File: src/rtl/id_ex_hazard_stage_if.sv
// ID/EX stage bus: decoded ID fields, downstream destinations,
// control inputs and the registered stage contents driven back out.
interface id_ex_hazard_stage_if;
    logic        ID_valid;
    logic [4:0]  ID_rs1;
    logic [4:0]  ID_rs2;
    logic [4:0]  ID_rd;
    logic [31:0] ID_RD1;
    logic [31:0] ID_RD2;
    logic [31:0] ID_Imm;
    logic [31:0] ID_PC;
    logic        ID_RegWrite;
    logic        ID_MemRead;
    logic        ID_MemWrite;
    logic        ID_MemtoReg;
    logic        ID_ALUSrc;
    logic [3:0]  ID_ALUOp;

    logic [4:0]  EX_MEM_rd;
    logic        EX_MEM_RegWrite;
    logic [4:0]  MEM_WB_rd;
    logic        MEM_WB_RegWrite;
    logic        Flush;
    logic        Hold;

    logic        ID_EX_valid;
    logic [4:0]  ID_EX_rs1;
    logic [4:0]  ID_EX_rs2;
    logic [4:0]  ID_EX_rd;
    logic [31:0] ID_EX_RD1;
    logic [31:0] ID_EX_RD2;
    logic [31:0] ID_EX_Imm;
    logic [31:0] ID_EX_PC;
    logic        ID_EX_RegWrite;
    logic        ID_EX_MemRead;
    logic        ID_EX_MemWrite;
    logic        ID_EX_MemtoReg;
    logic        ID_EX_ALUSrc;
    logic [3:0]  ID_EX_ALUOp;
    logic [1:0]  ForwardA;
    logic [1:0]  ForwardB;
    logic        Stall;

    modport master (
        output ID_valid, ID_rs1, ID_rs2, ID_rd,
        output ID_RD1, ID_RD2, ID_Imm, ID_PC,
        output ID_RegWrite, ID_MemRead, ID_MemWrite,
        output ID_MemtoReg, ID_ALUSrc, ID_ALUOp,
        output EX_MEM_rd, EX_MEM_RegWrite,
        output MEM_WB_rd, MEM_WB_RegWrite,
        output Flush, Hold,
        input  ID_EX_valid, ID_EX_rs1, ID_EX_rs2, ID_EX_rd,
        input  ID_EX_RD1, ID_EX_RD2, ID_EX_Imm, ID_EX_PC,
        input  ID_EX_RegWrite, ID_EX_MemRead, ID_EX_MemWrite,
        input  ID_EX_MemtoReg, ID_EX_ALUSrc, ID_EX_ALUOp,
        input  ForwardA, ForwardB, Stall
    );

    modport slave (
        input  ID_valid, ID_rs1, ID_rs2, ID_rd,
        input  ID_RD1, ID_RD2, ID_Imm, ID_PC,
        input  ID_RegWrite, ID_MemRead, ID_MemWrite,
        input  ID_MemtoReg, ID_ALUSrc, ID_ALUOp,
        input  EX_MEM_rd, EX_MEM_RegWrite,
        input  MEM_WB_rd, MEM_WB_RegWrite,
        input  Flush, Hold,
        output ID_EX_valid, ID_EX_rs1, ID_EX_rs2, ID_EX_rd,
        output ID_EX_RD1, ID_EX_RD2, ID_EX_Imm, ID_EX_PC,
        output ID_EX_RegWrite, ID_EX_MemRead, ID_EX_MemWrite,
        output ID_EX_MemtoReg, ID_EX_ALUSrc, ID_EX_ALUOp,
        output ForwardA, ForwardB, Stall
    );
endinterface

File: src/rtl/id_ex_hazard_stage.sv
// ID/EX pipeline register with load-use stall, bubble insertion,
// EX operand forwarding selects and a saturating stall counter.
module id_ex_hazard_stage #(
    parameter int CNT_W = 16
) (
    input  logic             clk,
    input  logic             rst,
    id_ex_hazard_stage_if.slave bus,
    output logic [CNT_W-1:0] stall_count
);

    typedef struct packed {
        logic        valid;
        logic [4:0]  rs1;
        logic [4:0]  rs2;
        logic [4:0]  rd;
        logic [31:0] rd1;
        logic [31:0] rd2;
        logic [31:0] imm;
        logic [31:0] pc;
        logic        reg_write;
        logic        mem_read;
        logic        mem_write;
        logic        mem_to_reg;
        logic        alu_src;
        logic [3:0]  alu_op;
    } stage_t;

    stage_t d;
    stage_t q;

    logic       lu;
    logic       stall;
    logic       ex_hit_a;
    logic       wb_hit_a;
    logic       ex_hit_b;
    logic       wb_hit_b;
    logic [1:0] fwd_a;
    logic [1:0] fwd_b;

    always_comb begin
        d            = '0;
        d.valid      = bus.ID_valid;
        d.rs1        = bus.ID_rs1;
        d.rs2        = bus.ID_rs2;
        d.rd         = bus.ID_rd;
        d.rd1        = bus.ID_RD1;
        d.rd2        = bus.ID_RD2;
        d.imm        = bus.ID_Imm;
        d.pc         = bus.ID_PC;
        d.reg_write  = bus.ID_RegWrite;
        d.mem_read   = bus.ID_MemRead;
        d.mem_write  = bus.ID_MemWrite;
        d.mem_to_reg = bus.ID_MemtoReg;
        d.alu_src    = bus.ID_ALUSrc;
        d.alu_op     = bus.ID_ALUOp;
    end

    // A load in ID/EX whose result the instruction in ID needs.
    assign lu = q.valid && q.mem_read && q.reg_write
             && (q.rd != 5'd0) && bus.ID_valid
             && ((q.rd == bus.ID_rs1) || (q.rd == bus.ID_rs2));

    assign stall = bus.Hold || (lu && !bus.Flush);

    always_ff @(posedge clk) begin
        if (rst) begin
            q <= '0;
        end else if (!bus.Hold) begin
            if (bus.Flush || lu) begin
                q <= '0;
            end else begin
                q <= d;
            end
        end
    end

    always_ff @(posedge clk) begin
        if (rst) begin
            stall_count <= '0;
        end else if (stall && !(&stall_count)) begin
            stall_count <= stall_count + 1'b1;
        end
    end

    assign ex_hit_a = q.valid && bus.EX_MEM_RegWrite
                   && (bus.EX_MEM_rd != 5'd0)
                   && (bus.EX_MEM_rd == q.rs1);
    assign wb_hit_a = q.valid && !ex_hit_a
                   && bus.MEM_WB_RegWrite
                   && (bus.MEM_WB_rd != 5'd0)
                   && (bus.MEM_WB_rd == q.rs1);
    assign ex_hit_b = q.valid && bus.EX_MEM_RegWrite
                   && (bus.EX_MEM_rd != 5'd0)
                   && (bus.EX_MEM_rd == q.rs2);
    assign wb_hit_b = q.valid && !ex_hit_b
                   && bus.MEM_WB_RegWrite
                   && (bus.MEM_WB_rd != 5'd0)
                   && (bus.MEM_WB_rd == q.rs2);

    always_comb begin
        fwd_a = 2'b00;
        unique case (1'b1)
            ex_hit_a: fwd_a = 2'b10;
            wb_hit_a: fwd_a = 2'b01;
            default:  fwd_a = 2'b00;
        endcase
    end

    always_comb begin
        fwd_b = 2'b00;
        unique case (1'b1)
            ex_hit_b: fwd_b = 2'b10;
            wb_hit_b: fwd_b = 2'b01;
            default:  fwd_b = 2'b00;
        endcase
    end

    assign bus.ID_EX_valid    = q.valid;
    assign bus.ID_EX_rs1      = q.rs1;
    assign bus.ID_EX_rs2      = q.rs2;
    assign bus.ID_EX_rd       = q.rd;
    assign bus.ID_EX_RD1      = q.rd1;
    assign bus.ID_EX_RD2      = q.rd2;
    assign bus.ID_EX_Imm      = q.imm;
    assign bus.ID_EX_PC       = q.pc;
    assign bus.ID_EX_RegWrite = q.reg_write;
    assign bus.ID_EX_MemRead  = q.mem_read;
    assign bus.ID_EX_MemWrite = q.mem_write;
    assign bus.ID_EX_MemtoReg = q.mem_to_reg;
    assign bus.ID_EX_ALUSrc   = q.alu_src;
    assign bus.ID_EX_ALUOp    = q.alu_op;
    assign bus.ForwardA       = fwd_a;
    assign bus.ForwardB       = fwd_b;
    assign bus.Stall          = stall;

endmodule
File: src/flat_wrapper.sv
// flat-port wrapper written by rule: the top's interface ports become plain ports
module id_ex_hazard_stage_flat 
#(
    parameter int CNT_W = 16
)
  (clk, rst, stall_count, bus_ID_valid, bus_ID_rs1, bus_ID_rs2, bus_ID_rd, bus_ID_RD1, bus_ID_RD2, bus_ID_Imm, bus_ID_PC, bus_ID_RegWrite, bus_ID_MemRead, bus_ID_MemWrite, bus_ID_MemtoReg, bus_ID_ALUSrc, bus_ID_ALUOp, bus_EX_MEM_rd, bus_EX_MEM_RegWrite, bus_MEM_WB_rd, bus_MEM_WB_RegWrite, bus_Flush, bus_Hold, bus_ID_EX_valid, bus_ID_EX_rs1, bus_ID_EX_rs2, bus_ID_EX_rd, bus_ID_EX_RD1, bus_ID_EX_RD2, bus_ID_EX_Imm, bus_ID_EX_PC, bus_ID_EX_RegWrite, bus_ID_EX_MemRead, bus_ID_EX_MemWrite, bus_ID_EX_MemtoReg, bus_ID_EX_ALUSrc, bus_ID_EX_ALUOp, bus_ForwardA, bus_ForwardB, bus_Stall);
  id_ex_hazard_stage_if bus_i ();
  input  logic clk;
  input  logic rst;
  output logic [CNT_W-1:0] stall_count;
  input wire logic [$bits(bus_i.ID_valid)-1:0] bus_ID_valid;
  input wire logic [$bits(bus_i.ID_rs1)-1:0] bus_ID_rs1;
  input wire logic [$bits(bus_i.ID_rs2)-1:0] bus_ID_rs2;
  input wire logic [$bits(bus_i.ID_rd)-1:0] bus_ID_rd;
  input wire logic [$bits(bus_i.ID_RD1)-1:0] bus_ID_RD1;
  input wire logic [$bits(bus_i.ID_RD2)-1:0] bus_ID_RD2;
  input wire logic [$bits(bus_i.ID_Imm)-1:0] bus_ID_Imm;
  input wire logic [$bits(bus_i.ID_PC)-1:0] bus_ID_PC;
  input wire logic [$bits(bus_i.ID_RegWrite)-1:0] bus_ID_RegWrite;
  input wire logic [$bits(bus_i.ID_MemRead)-1:0] bus_ID_MemRead;
  input wire logic [$bits(bus_i.ID_MemWrite)-1:0] bus_ID_MemWrite;
  input wire logic [$bits(bus_i.ID_MemtoReg)-1:0] bus_ID_MemtoReg;
  input wire logic [$bits(bus_i.ID_ALUSrc)-1:0] bus_ID_ALUSrc;
  input wire logic [$bits(bus_i.ID_ALUOp)-1:0] bus_ID_ALUOp;
  input wire logic [$bits(bus_i.EX_MEM_rd)-1:0] bus_EX_MEM_rd;
  input wire logic [$bits(bus_i.EX_MEM_RegWrite)-1:0] bus_EX_MEM_RegWrite;
  input wire logic [$bits(bus_i.MEM_WB_rd)-1:0] bus_MEM_WB_rd;
  input wire logic [$bits(bus_i.MEM_WB_RegWrite)-1:0] bus_MEM_WB_RegWrite;
  input wire logic [$bits(bus_i.Flush)-1:0] bus_Flush;
  input wire logic [$bits(bus_i.Hold)-1:0] bus_Hold;
  output wire logic [$bits(bus_i.ID_EX_valid)-1:0] bus_ID_EX_valid;
  output wire logic [$bits(bus_i.ID_EX_rs1)-1:0] bus_ID_EX_rs1;
  output wire logic [$bits(bus_i.ID_EX_rs2)-1:0] bus_ID_EX_rs2;
  output wire logic [$bits(bus_i.ID_EX_rd)-1:0] bus_ID_EX_rd;
  output wire logic [$bits(bus_i.ID_EX_RD1)-1:0] bus_ID_EX_RD1;
  output wire logic [$bits(bus_i.ID_EX_RD2)-1:0] bus_ID_EX_RD2;
  output wire logic [$bits(bus_i.ID_EX_Imm)-1:0] bus_ID_EX_Imm;
  output wire logic [$bits(bus_i.ID_EX_PC)-1:0] bus_ID_EX_PC;
  output wire logic [$bits(bus_i.ID_EX_RegWrite)-1:0] bus_ID_EX_RegWrite;
  output wire logic [$bits(bus_i.ID_EX_MemRead)-1:0] bus_ID_EX_MemRead;
  output wire logic [$bits(bus_i.ID_EX_MemWrite)-1:0] bus_ID_EX_MemWrite;
  output wire logic [$bits(bus_i.ID_EX_MemtoReg)-1:0] bus_ID_EX_MemtoReg;
  output wire logic [$bits(bus_i.ID_EX_ALUSrc)-1:0] bus_ID_EX_ALUSrc;
  output wire logic [$bits(bus_i.ID_EX_ALUOp)-1:0] bus_ID_EX_ALUOp;
  output wire logic [$bits(bus_i.ForwardA)-1:0] bus_ForwardA;
  output wire logic [$bits(bus_i.ForwardB)-1:0] bus_ForwardB;
  output wire logic [$bits(bus_i.Stall)-1:0] bus_Stall;
  assign bus_i.ID_valid = bus_ID_valid;
  assign bus_i.ID_rs1 = bus_ID_rs1;
  assign bus_i.ID_rs2 = bus_ID_rs2;
  assign bus_i.ID_rd = bus_ID_rd;
  assign bus_i.ID_RD1 = bus_ID_RD1;
  assign bus_i.ID_RD2 = bus_ID_RD2;
  assign bus_i.ID_Imm = bus_ID_Imm;
  assign bus_i.ID_PC = bus_ID_PC;
  assign bus_i.ID_RegWrite = bus_ID_RegWrite;
  assign bus_i.ID_MemRead = bus_ID_MemRead;
  assign bus_i.ID_MemWrite = bus_ID_MemWrite;
  assign bus_i.ID_MemtoReg = bus_ID_MemtoReg;
  assign bus_i.ID_ALUSrc = bus_ID_ALUSrc;
  assign bus_i.ID_ALUOp = bus_ID_ALUOp;
  assign bus_i.EX_MEM_rd = bus_EX_MEM_rd;
  assign bus_i.EX_MEM_RegWrite = bus_EX_MEM_RegWrite;
  assign bus_i.MEM_WB_rd = bus_MEM_WB_rd;
  assign bus_i.MEM_WB_RegWrite = bus_MEM_WB_RegWrite;
  assign bus_i.Flush = bus_Flush;
  assign bus_i.Hold = bus_Hold;
  assign bus_ID_EX_valid = bus_i.ID_EX_valid;
  assign bus_ID_EX_rs1 = bus_i.ID_EX_rs1;
  assign bus_ID_EX_rs2 = bus_i.ID_EX_rs2;
  assign bus_ID_EX_rd = bus_i.ID_EX_rd;
  assign bus_ID_EX_RD1 = bus_i.ID_EX_RD1;
  assign bus_ID_EX_RD2 = bus_i.ID_EX_RD2;
  assign bus_ID_EX_Imm = bus_i.ID_EX_Imm;
  assign bus_ID_EX_PC = bus_i.ID_EX_PC;
  assign bus_ID_EX_RegWrite = bus_i.ID_EX_RegWrite;
  assign bus_ID_EX_MemRead = bus_i.ID_EX_MemRead;
  assign bus_ID_EX_MemWrite = bus_i.ID_EX_MemWrite;
  assign bus_ID_EX_MemtoReg = bus_i.ID_EX_MemtoReg;
  assign bus_ID_EX_ALUSrc = bus_i.ID_EX_ALUSrc;
  assign bus_ID_EX_ALUOp = bus_i.ID_EX_ALUOp;
  assign bus_ForwardA = bus_i.ForwardA;
  assign bus_ForwardB = bus_i.ForwardB;
  assign bus_Stall = bus_i.Stall;
  id_ex_hazard_stage #(.CNT_W(CNT_W)) u_core (.clk(clk), .rst(rst), .bus(bus_i), .stall_count(stall_count));
endmodule
File: config.mk
export PLATFORM = ihp-sg13g2
export DESIGN_NAME = id_ex_hazard_stage_flat
export DESIGN_NICKNAME = d
export VERILOG_FILES = /design/src/rtl/id_ex_hazard_stage_if.sv /design/src/rtl/id_ex_hazard_stage.sv /design/src/flat_wrapper.sv
export SDC_FILE = /design/constraint.sdc
export NUM_CORES = 1
export LEC_CHECK = 0
export BUFFER_PORTS_ARGS = -buffer_cell sg13g2_buf_2
export CORE_MARGIN = 25
export CORE_UTILIZATION = 30
export DETAILED_ROUTE_END_ITERATION = 7
export PLACE_DENSITY = 0.56
export SYNTH_ARGS = -nofsm -noshare
export SYNTH_HDL_FRONTEND = slang
export SYNTH_SLANG_ARGS = --single-unit
File: constraint.sdc
create_clock -name clk -period 1.7 [get_ports clk]
set_input_delay 0.255 -clock clk [delete_from_list [all_inputs] [get_ports clk]]
set_output_delay 0.255 -clock clk [all_outputs]
set_load 0.01 [all_outputs]
==> results.yml, run 1 <==
logic_synthesis:
  synth_top_area_share: 0.552
  avgSynthCellArea_um2: 15.4
  synth_ff_type: "dfrbpq_1"
  synth.top_cells.by_area: "dfrbpq_1, nor2b_1, o21ai_1, nand2_1, inv_1"
  ys_seq_area_frac: 0.552
  yosys_register_bits: 169
  yosysTopAreaCell: "dfrbpq_1"
  syn_inst: 977
  netlist_area_um2: 15000
  synth_cell_types: 27
  synth_warnings: 1
global_route:
  grt_pass1_vias: 8164
  grt_max_degree: 17
  grtUsageTotal: 0.0732
  antenna_found_initial: 0
  grt_pass1_wl_um: 61700
  overflow: 0
timing:
  setup_tns_ns: 0
  whs_ns: 0.128
  relSlewSlack: 0.860
  max_clock_freq_mhz: 616
  drv_fanout: 1
  finalSetupViolCount: 0
  final_hold_viol_count: 0
  final.min_clock_period_ns: 1.62
  rsz0062_at_grt: "true"
  worst_pin_slew_ns: 0.352
  maxSlewViolCount: 0
  fin_skew_ns: 0.00787
  fin_crit_sh: 0.955
  worst_slack_ns: 0.0767
clocking:
  path_clk_slew_ns: 0.03
  cts.path.max_buffers: 3
  tritoncts: "built"
  cts_max_level: 5
  clock_latency_ns: 0.37
  cts.sinks: 169
  numCtsBuffers: 49
  clockRootBuffer: "buf_8"
worst_setup_path:
  critPathLaunchType: "flip-flop"
  cp.arrival_ns: 1.87
  critPathCaptureType: "flip-flop"
  path_class: "flip-flop to flip-flop"
  required_ns: 1.95
  cp_max_fo: 8
route:
  ant_nets: 0
  detail_route.vias_per_cell: 4.78
  vias: 7619
  wl_um: 42700
  drtPass1Iterations: 4
  wl_per_cell_um: 26.8
  post-route-drc-count: 0
  drt_iter0_markers: 281
power:
  finalPower_mw: 10.6
  p_leak_nw: 1810
  peakVddDrop_mv: 8.43
  power_density_nw_per_um2: 494
placement:
  pre_cts_slack_ns: 0.103
  place.gp.congestion: 0.595
  dp_hpwl_um: 35000
  io_buffer_count: 342
layout:
  n_fill_cell: 3111
  nNetsFinal: 1757
  fin_util: 0.439
  drive_gt1_frac: 0.269
  layout_commonest_cell: "buf_2"
  area_growth_pct: 42.8
  layout_common_cells: "buf_2, inv_1, tiehi, dfrbpq_1, nor2b_1"
  antenna_cells: 0
job:
  cap_violations: 0
worst_hold_path:
  hold_class: "input port to flip-flop"
die:
  ios: 343
  die_h_um: 274
  dieArea_um2: 74900
  start_util: 0.307
  rows: 58
  core_area_um2: 48800
  fp.dieW_um: 274
  tapCellCount: 0
run_status:
  status: "finished with violations"
  violations: "fanout limit"
[per-layer routing]
layer / global-route usage / wire [µm] / share of wire / vias up
Metal1: - / - / - / 4206
Metal2: 0.162 / 21300 / 0.50 / 3363
Metal3: 0.133 / 21200 / 0.50 / 48
Metal4: 0 / 171 / 0.0040 / 2
Metal5: 0 / 3 / 0.000070 / -
[timing repair]
action                                  4_1_cts  5_1_grt
setup buffers                                 5        2
pin swaps                                     4        4
endpoints found under the setup margin        1        2
resized for setup                            11        2
hold buffers                                  0        0
[state kept, by name, indices dropped and copies added (netlist names)]
register and cells:
u_core.bus.ID_EX_MemRead 1, u_core.bus.ID_EX_rs2 5, u_core.bus.ID_EX_RD2 32, u_core.bus.ID_EX_ALUSrc 1
u_core.bus.ID_EX_valid 1, u_core.bus.ID_EX_MemWrite 1, u_core.bus.ID_EX_PC 32, u_core.bus.ID_EX_MemtoReg 1
u_core.bus.ID_EX_rd 5, u_core.stall_count 16, u_core.bus.ID_EX_Imm 32, u_core.bus.ID_EX_rs1 5
u_core.bus.ID_EX_RegWrite 1, u_core.bus.ID_EX_ALUOp 4, u_core.bus.ID_EX_RD1 32
[worst max-delay path, stage by stage, from the launching register on]
cell and delay, ns:
dfrbpq_2 0.19, buf_2 0.10, xor2_1 0.12, nor3_2 0.11, a22oi_1 0.11, o21ai_1 0.16, buf_8 0.12, buf_1 0.15
buf_2 0.16, nand4_1 0.14, mux2_1 0.15
[cells in the mapped netlist, drive strengths merged, types with 7 or more instances]
cell type,count
a21o,8
a21oi,10
buf,57
dfrbpq,169
inv,164
nand2,154
nand3,20
nor2,13
nor2b,159
nor3,7
nor4,7
o21ai,156
xor2,24
[power by group]
part	internal, mW	switching (mW)
clock network	2.81	1.38
logic	0.382	0.404
registers	5.55	0.0546
total	8.74	1.84
[through the flow]
step                cell area [µm²]  std cells
global route                  21400       1595
CTS                           21400       1594
global placement              19700       1531
detailed placement            19700       1531
floorplan                     16200       1145
finish                        21400       1595
[worst paths after layout]
| kind | startpoint | end | slack (ns) | cells after the start |
|---|---|---|---|---|
| max reg2reg | u_core.bus.ID_EX_rd[2] | u_core.stall_count[2] | 0.08 | 10 |
| min | bus_ID_Imm[18] | u_core.bus.ID_EX_Imm[18] | 0.13 | 4 |
| min reg2reg | u_core.stall_count[14] | u_core.stall_count[14] | 0.33 | 2 |
| max | u_core.bus.ID_EX_rd[2] | u_core.stall_count[2] | 0.08 | 10 |
[cells by family after synthesis]
group,Yosys count,share of synthesized area
buffers and inverters,221,0.0924
flip-flops,169,0.552
AND/OR/NAND/NOR,375,0.211
XOR/XNOR,30,0.0290
AO/OA/AOI/OAI,175,0.108
multiplexers,6,0.00726
other,1,0.000484
[cell type report]
| type | count | area, µm² | share of cell area |
|---|---|---|---|
| clock buffer | 49 | 1500 | 0.0702 |
| clock inverter | 9 | 49.0 | 0.00229 |
| inverter | 164 | 893 | 0.0417 |
| multi-input combinational | 586 | 5340 | 0.249 |
| sequential | 169 | 8280 | 0.387 |
| tie | 169 | 1230 | 0.0572 |
| timing repair buffer | 449 | 4140 | 0.193 |
Note: power is estimated with default switching activity, not from simulation.
==> run 2: changes to the inputs <==
- CORE_UTILIZATION: 30 -> 51
- PLACE_DENSITY: 0.56 -> 0.86
==> run 2 against run 1 <==
The run still ends with fanout limit unresolved. Setup slack improved by 0.024 ns. Non-clock buffer count is 9 lower. Combinational power decreased by 4.5%. Sequential power hardly changed. Clock power fell by 3%. Flip-flop and latch count stayed put. Critical endpoint is now bus_Stall.
==> results.yml, run 2 (synthesized netlist as in run 1, its figures left out) <==
layout:
  antenna_cells: 0
  nNetsFinal: 1748
  layout_commonest_cell: "buf_2"
  drive_gt1_frac: 0.261
  layout_common_cells: "buf_2, inv_1, tiehi, dfrbpq_1, nor2b_1"
  n_fill_cell: 1276
  area_growth_pct: 41.3
worst_setup_path:
  path_delay_family: "simple AND/OR/NAND/NOR gates"
  required_ns: 1.44
  path_class: "flip-flop to primary output"
  path_cells: "or4_1, o21ai_1, or2_1, o21ai_1, buf_2, buf_2"
  cp_max_fo: 5
  slowest_delay_ns: 0.23
  cp_num_buf_inv: 2
  critPathCaptureType: "primary output"
  critPathLaunchType: "flip-flop"
  crit_path_top_delay_cell: "or4_1"
  cp.arrival_ns: 1.34
power:
  peakVddDrop_mv: 12.3
  p_leak_nw: 603
  power_density_nw_per_um2: 492
clocking:
  cts.sinks: 169
  cts.path.max_buffers: 3
  clock_latency_ns: 0.37
  clockRootBuffer: "buf_8"
  cts_max_level: 5
  path_clk_slew_ns: 0.03
  numCtsBuffers: 49
  tritoncts: "built"
timing:
  maxSlewViolCount: 0
  final.min_clock_period_ns: 1.60
  whs_ns: 0.128
  finalSetupViolCount: 0
  setup_tns_ns: 0
  rsz0062_at_grt: "false"
  final_hold_viol_count: 0
  worst_pin_slew_ns: 0.328
  max_clock_freq_mhz: 625
  drv_fanout: 1
  relSlewSlack: 0.869
  fin_skew_ns: 0.00474
  fin_crit_sh: 0.941
die:
  fp.dieW_um: 222
  core_area_um2: 28400
  ios: 343
  tapCellCount: 0
  rows: 44
  dieArea_um2: 49100
  die_h_um: 222
  start_util: 0.528
global_route:
  grt_max_degree: 17
  grt_pass1_wl_um: 56100
  overflow: 0
  antenna_found_initial: 0
  grtUsageTotal: 0.103
  grt_pass1_vias: 7680
route:
  post-route-drc-count: 0
  wl_per_cell_um: 24.5
  detail_route.vias_per_cell: 4.86
  vias: 7715
  drt_iter0_markers: 387
  wl_um: 38800
  ant_nets: 0
  drtPass1Iterations: 5
worst_hold_path:
  hold_class: "input port to flip-flop"
run_status:
  status: "finished with violations"
  violations: "fanout limit"
placement:
  dp_hpwl_um: 32300
  io_buffer_count: 342
  place.gp.congestion: 0.626
job:
  cap_violations: 0
run 2: cell count changes in the layout (fill, tap and decap cells not counted):
cell    before  now
buf_1       75   81
buf_16      17   16
buf_8       43   36
buf_4        3    2
buf_2      360  354
run 2: metal layers:
layer | track usage | wire [µm]
Metal3 | 0.168 | 18100
Metal5 | 0 | 1
Metal4 | 0.000181 | 1150
Metal2 | 0.252 | 19600
run 2: power by group:
group          internal, mW  total, mW  switching [mW]
Combinational         0.362      0.751           0.390
Sequential             5.55       5.61          0.0550
Clock                  2.80       4.08            1.27
Total                  8.72       10.4            1.72
run 2: metrics by stage:
stage,power (mW),std cells,setup slack (ns),area [µm²],utilization
after global placement,6.36,1524,0.122,19600,0.690
final,10.4,1586,0.101,21200,0.746
after global routing,10.7,1586,0.00401,21200,0.746
after CTS,10.5,1585,0.0358,21200,0.745
after floorplan,6.03,1145,0.460,16200,-
after detailed placement,6.38,1524,0.0759,19600,0.690
run 2: worst register-to-register path: cells and delay by family, from the launching register on:
kind	cells	stage delay, ns
flip-flops	1	0.21
buffers and inverters	4	0.57
XOR/XNOR	1	0.11
AO/OA/AOI/OAI	3	0.33
AND/OR/NAND/NOR	2	0.19
run 2: final timing paths:
kind	cells after the start	start	to	slack (ns)
max	6	u_core.bus.ID_EX_rd[0]	bus_Stall	0.10
min reg2reg	2	u_core.stall_count[14]	u_core.stall_count[14]	0.34
min	4	bus_ID_PC[9]	u_core.bus.ID_EX_PC[9]	0.13
max reg2reg	10	u_core.bus.ID_EX_rd[4]	u_core.bus.ID_EX_MemWrite	0.17
run 2: timing repair:
item / CTS / global route
endpoints found under the setup margin: 1 / 1
resized for setup: 1 / 3
setup buffers: 3 / 1
pin swaps: 2 / 2
hold buffers: 0 / 0
run 2: final cells by class:
type | count | area (µm²) | area share
inverter | 164 | 893 | 0.0421
multi-input combinational | 586 | 5340 | 0.252
clock inverter | 9 | 49.0 | 0.00231
clock buffer | 49 | 1500 | 0.0710
timing repair buffer | 440 | 3900 | 0.184
sequential | 169 | 8280 | 0.391
tie | 169 | 1230 | 0.0579
==> run 3: changes to the inputs <==
- MAX_ROUTING_LAYER: unset -> Metal4
- PLACE_DENSITY: 0.86 -> 0.79
==> run 3 against run 2 <==
The flow still finishes with violations (fanout limit). Critical path depth is 1 higher. Die area stayed put. Wire length is 0.69% higher. Final cell count hardly changed. Total power is 0.38% higher. Non-clock buffer count is 1 lower. Core utilization is 0.70 points higher. Setup slack worse by 0.0032 ns. Sequential power hardly changed. Sequential share of layout area is 0.34 points lower. First-iteration DRC count is 1.0% lower. Largest cell class unchanged. Largest power group unchanged.
==> results.yml, run 3 (synthesized netlist as in run 1, its figures left out) <==
clocking:
  numCtsBuffers: 49
  cts_max_level: 5
  clockRootBuffer: "buf_8"
  clock_latency_ns: 0.37
  hold_buffers: 0
  cts.sinks: 169
  path_clk_slew_ns: 0.03
  tritoncts: "built"
  cts.path.max_buffers: 3
worst_hold_path:
  min_to: "u_core.bus.ID_EX_RD1[17]"
  whs_path_depth: 4
  hp-start: "bus_ID_RD1[17]"
  hold_class: "input port to flip-flop"
global_route:
  grt_pass1_vias: 7805
  grt_pass1_wl_um: 56100
  grt_max_degree: 17
  antenna_found_initial: 0
  overflow: 0
  grtUsageTotal: 0.142
route:
  ant_nets: 0
  wl_um: 39100
  wl_per_cell_um: 24.7
  detail_route.vias_per_cell: 4.85
  drt_iter0_markers: 383
  drtPass1Iterations: 5
  post-route-drc-count: 0
  vias: 7690
timing:
  fin_skew_ns: 0.00539
  worst_pin_slew_ns: 0.358
  final.min_clock_period_ns: 1.60
  relSlewSlack: 0.857
  drv_fanout: 1
  finalSetupViolCount: 0
  final_hold_viol_count: 0
  maxSlewViolCount: 0
  fin_crit_sh: 0.942
  setup_tns_ns: 0
  max_clock_freq_mhz: 624
  rsz0062_at_grt: "false"
worst_setup_path:
  cp_max_fo: 8
  required_ns: 1.44
  reg2reg_to: "u_core.stall_count[12]"
  critPathCaptureType: "primary output"
  path_class: "flip-flop to primary output"
  cp.arrival_ns: 1.35
  critPathLaunchType: "flip-flop"
  reg2regPathDepth: 9
  r2r-start: "u_core.bus.ID_EX_rd[1]"
  rrSetupSlack_ns: 0.25
power:
  power_density_nw_per_um2: 490
  p_leak_nw: 589
  peakVddDrop_mv: 37.8
run_status:
  violations: "fanout limit"
  status: "finished with violations"
die:
  fp.dieW_um: 222
  dieArea_um2: 49100
  ios: 343
  start_util: 0.528
  tapCellCount: 0
  core_area_um2: 28400
  rows: 44
  die_h_um: 222
layout:
  nNetsFinal: 1747
  design_area_um2: 21400
  n_fill_cell: 1275
  multiInputGateArea_um2: 5340
  ff_latch_area_um2: 8290
  antenna_cells: 0
  layout_common_cells: "buf_2, inv_1, tiehi, dfrbpq_1, nor2b_1"
  area_growth_pct: 42.6
  layout_commonest_cell: "buf_2"
  drive_gt1_frac: 0.269
placement:
  place.gp.congestion: 0.772
  dp_hpwl_um: 32100
  placed_area_um2: 19700
  io_buffer_count: 342
job:
  cap_violations: 0
[run 3: report_power, final]
part	switching, mW	internal [mW]
combinational	0.394	0.383
sequential	0.0557	5.55
clock	1.28	2.80
[run 3: worst max-delay path by stage]
stage,startpoint,to,slack [ns]
after floorplan,bus_ID_rs1[4],u_core.bus.ID_EX_Imm[0],0.46
after global placement,bus_ID_rs2[1],u_core.bus.ID_EX_PC[24],0.16
after detailed placement,bus_ID_rs2[1],u_core.stall_count[12],0.08
after CTS,u_core.bus.ID_EX_rd[1],bus_Stall,0.01
after global routing,u_core.bus.ID_EX_rd[1],bus_Stall,0.004
final,u_core.bus.ID_EX_rd[1],bus_Stall,0.1
[run 3: timing repair]
action	in CTS	in global routing
resized for setup	1	6
setup buffers	2	6
endpoints found under the hold margin	0	0
pin swaps	1	3
endpoints found under the setup margin	1	1
[run 3: routing by layer]
layer	vias to the layer above	global-route usage	wire length, µm
Metal5	-	-	0
Metal4	0	0.00515	1120
Metal3	125	0.164	17800
Metal2	3379	0.250	20200
Metal1	4186	-	-
[run 3: worst max-delay path, cell delays in order (launching register included)]
cell      delay, ns
dfrbpq_2       0.21
or4_1          0.21
o21ai_1        0.12
or2_1          0.11
o21ai_1        0.06
buf_2          0.10
buf_8          0.09
buf_8          0.08
[run 3: layout make-up]
cell class | instances | area share
inverter | 164 | 0.0417
multi-input combinational | 586 | 0.250
sequential | 169 | 0.387
clock inverter | 9 | 0.00229
clock buffer | 49 | 0.0703
timing repair buffer | 439 | 0.191
tie | 169 | 0.0573
[run 3: per-stage QoR]
stage / hold slack [ns] / worst slack (ns) / util / cells / total power, mW
floorplan: 0.324 / 0.460 / - / 1145 / 6.03
global placement: 0.319 / 0.159 / 0.695 / 1519 / 6.39
detailed placement: 0.319 / 0.0837 / 0.695 / 1519 / 6.41
CTS: 0.0990 / 0.0119 / 0.750 / 1579 / 10.5
global route: 0.0956 / 0.00431 / 0.753 / 1585 / 10.8
finish: 0.122 / 0.0978 / 0.753 / 1585 / 10.5
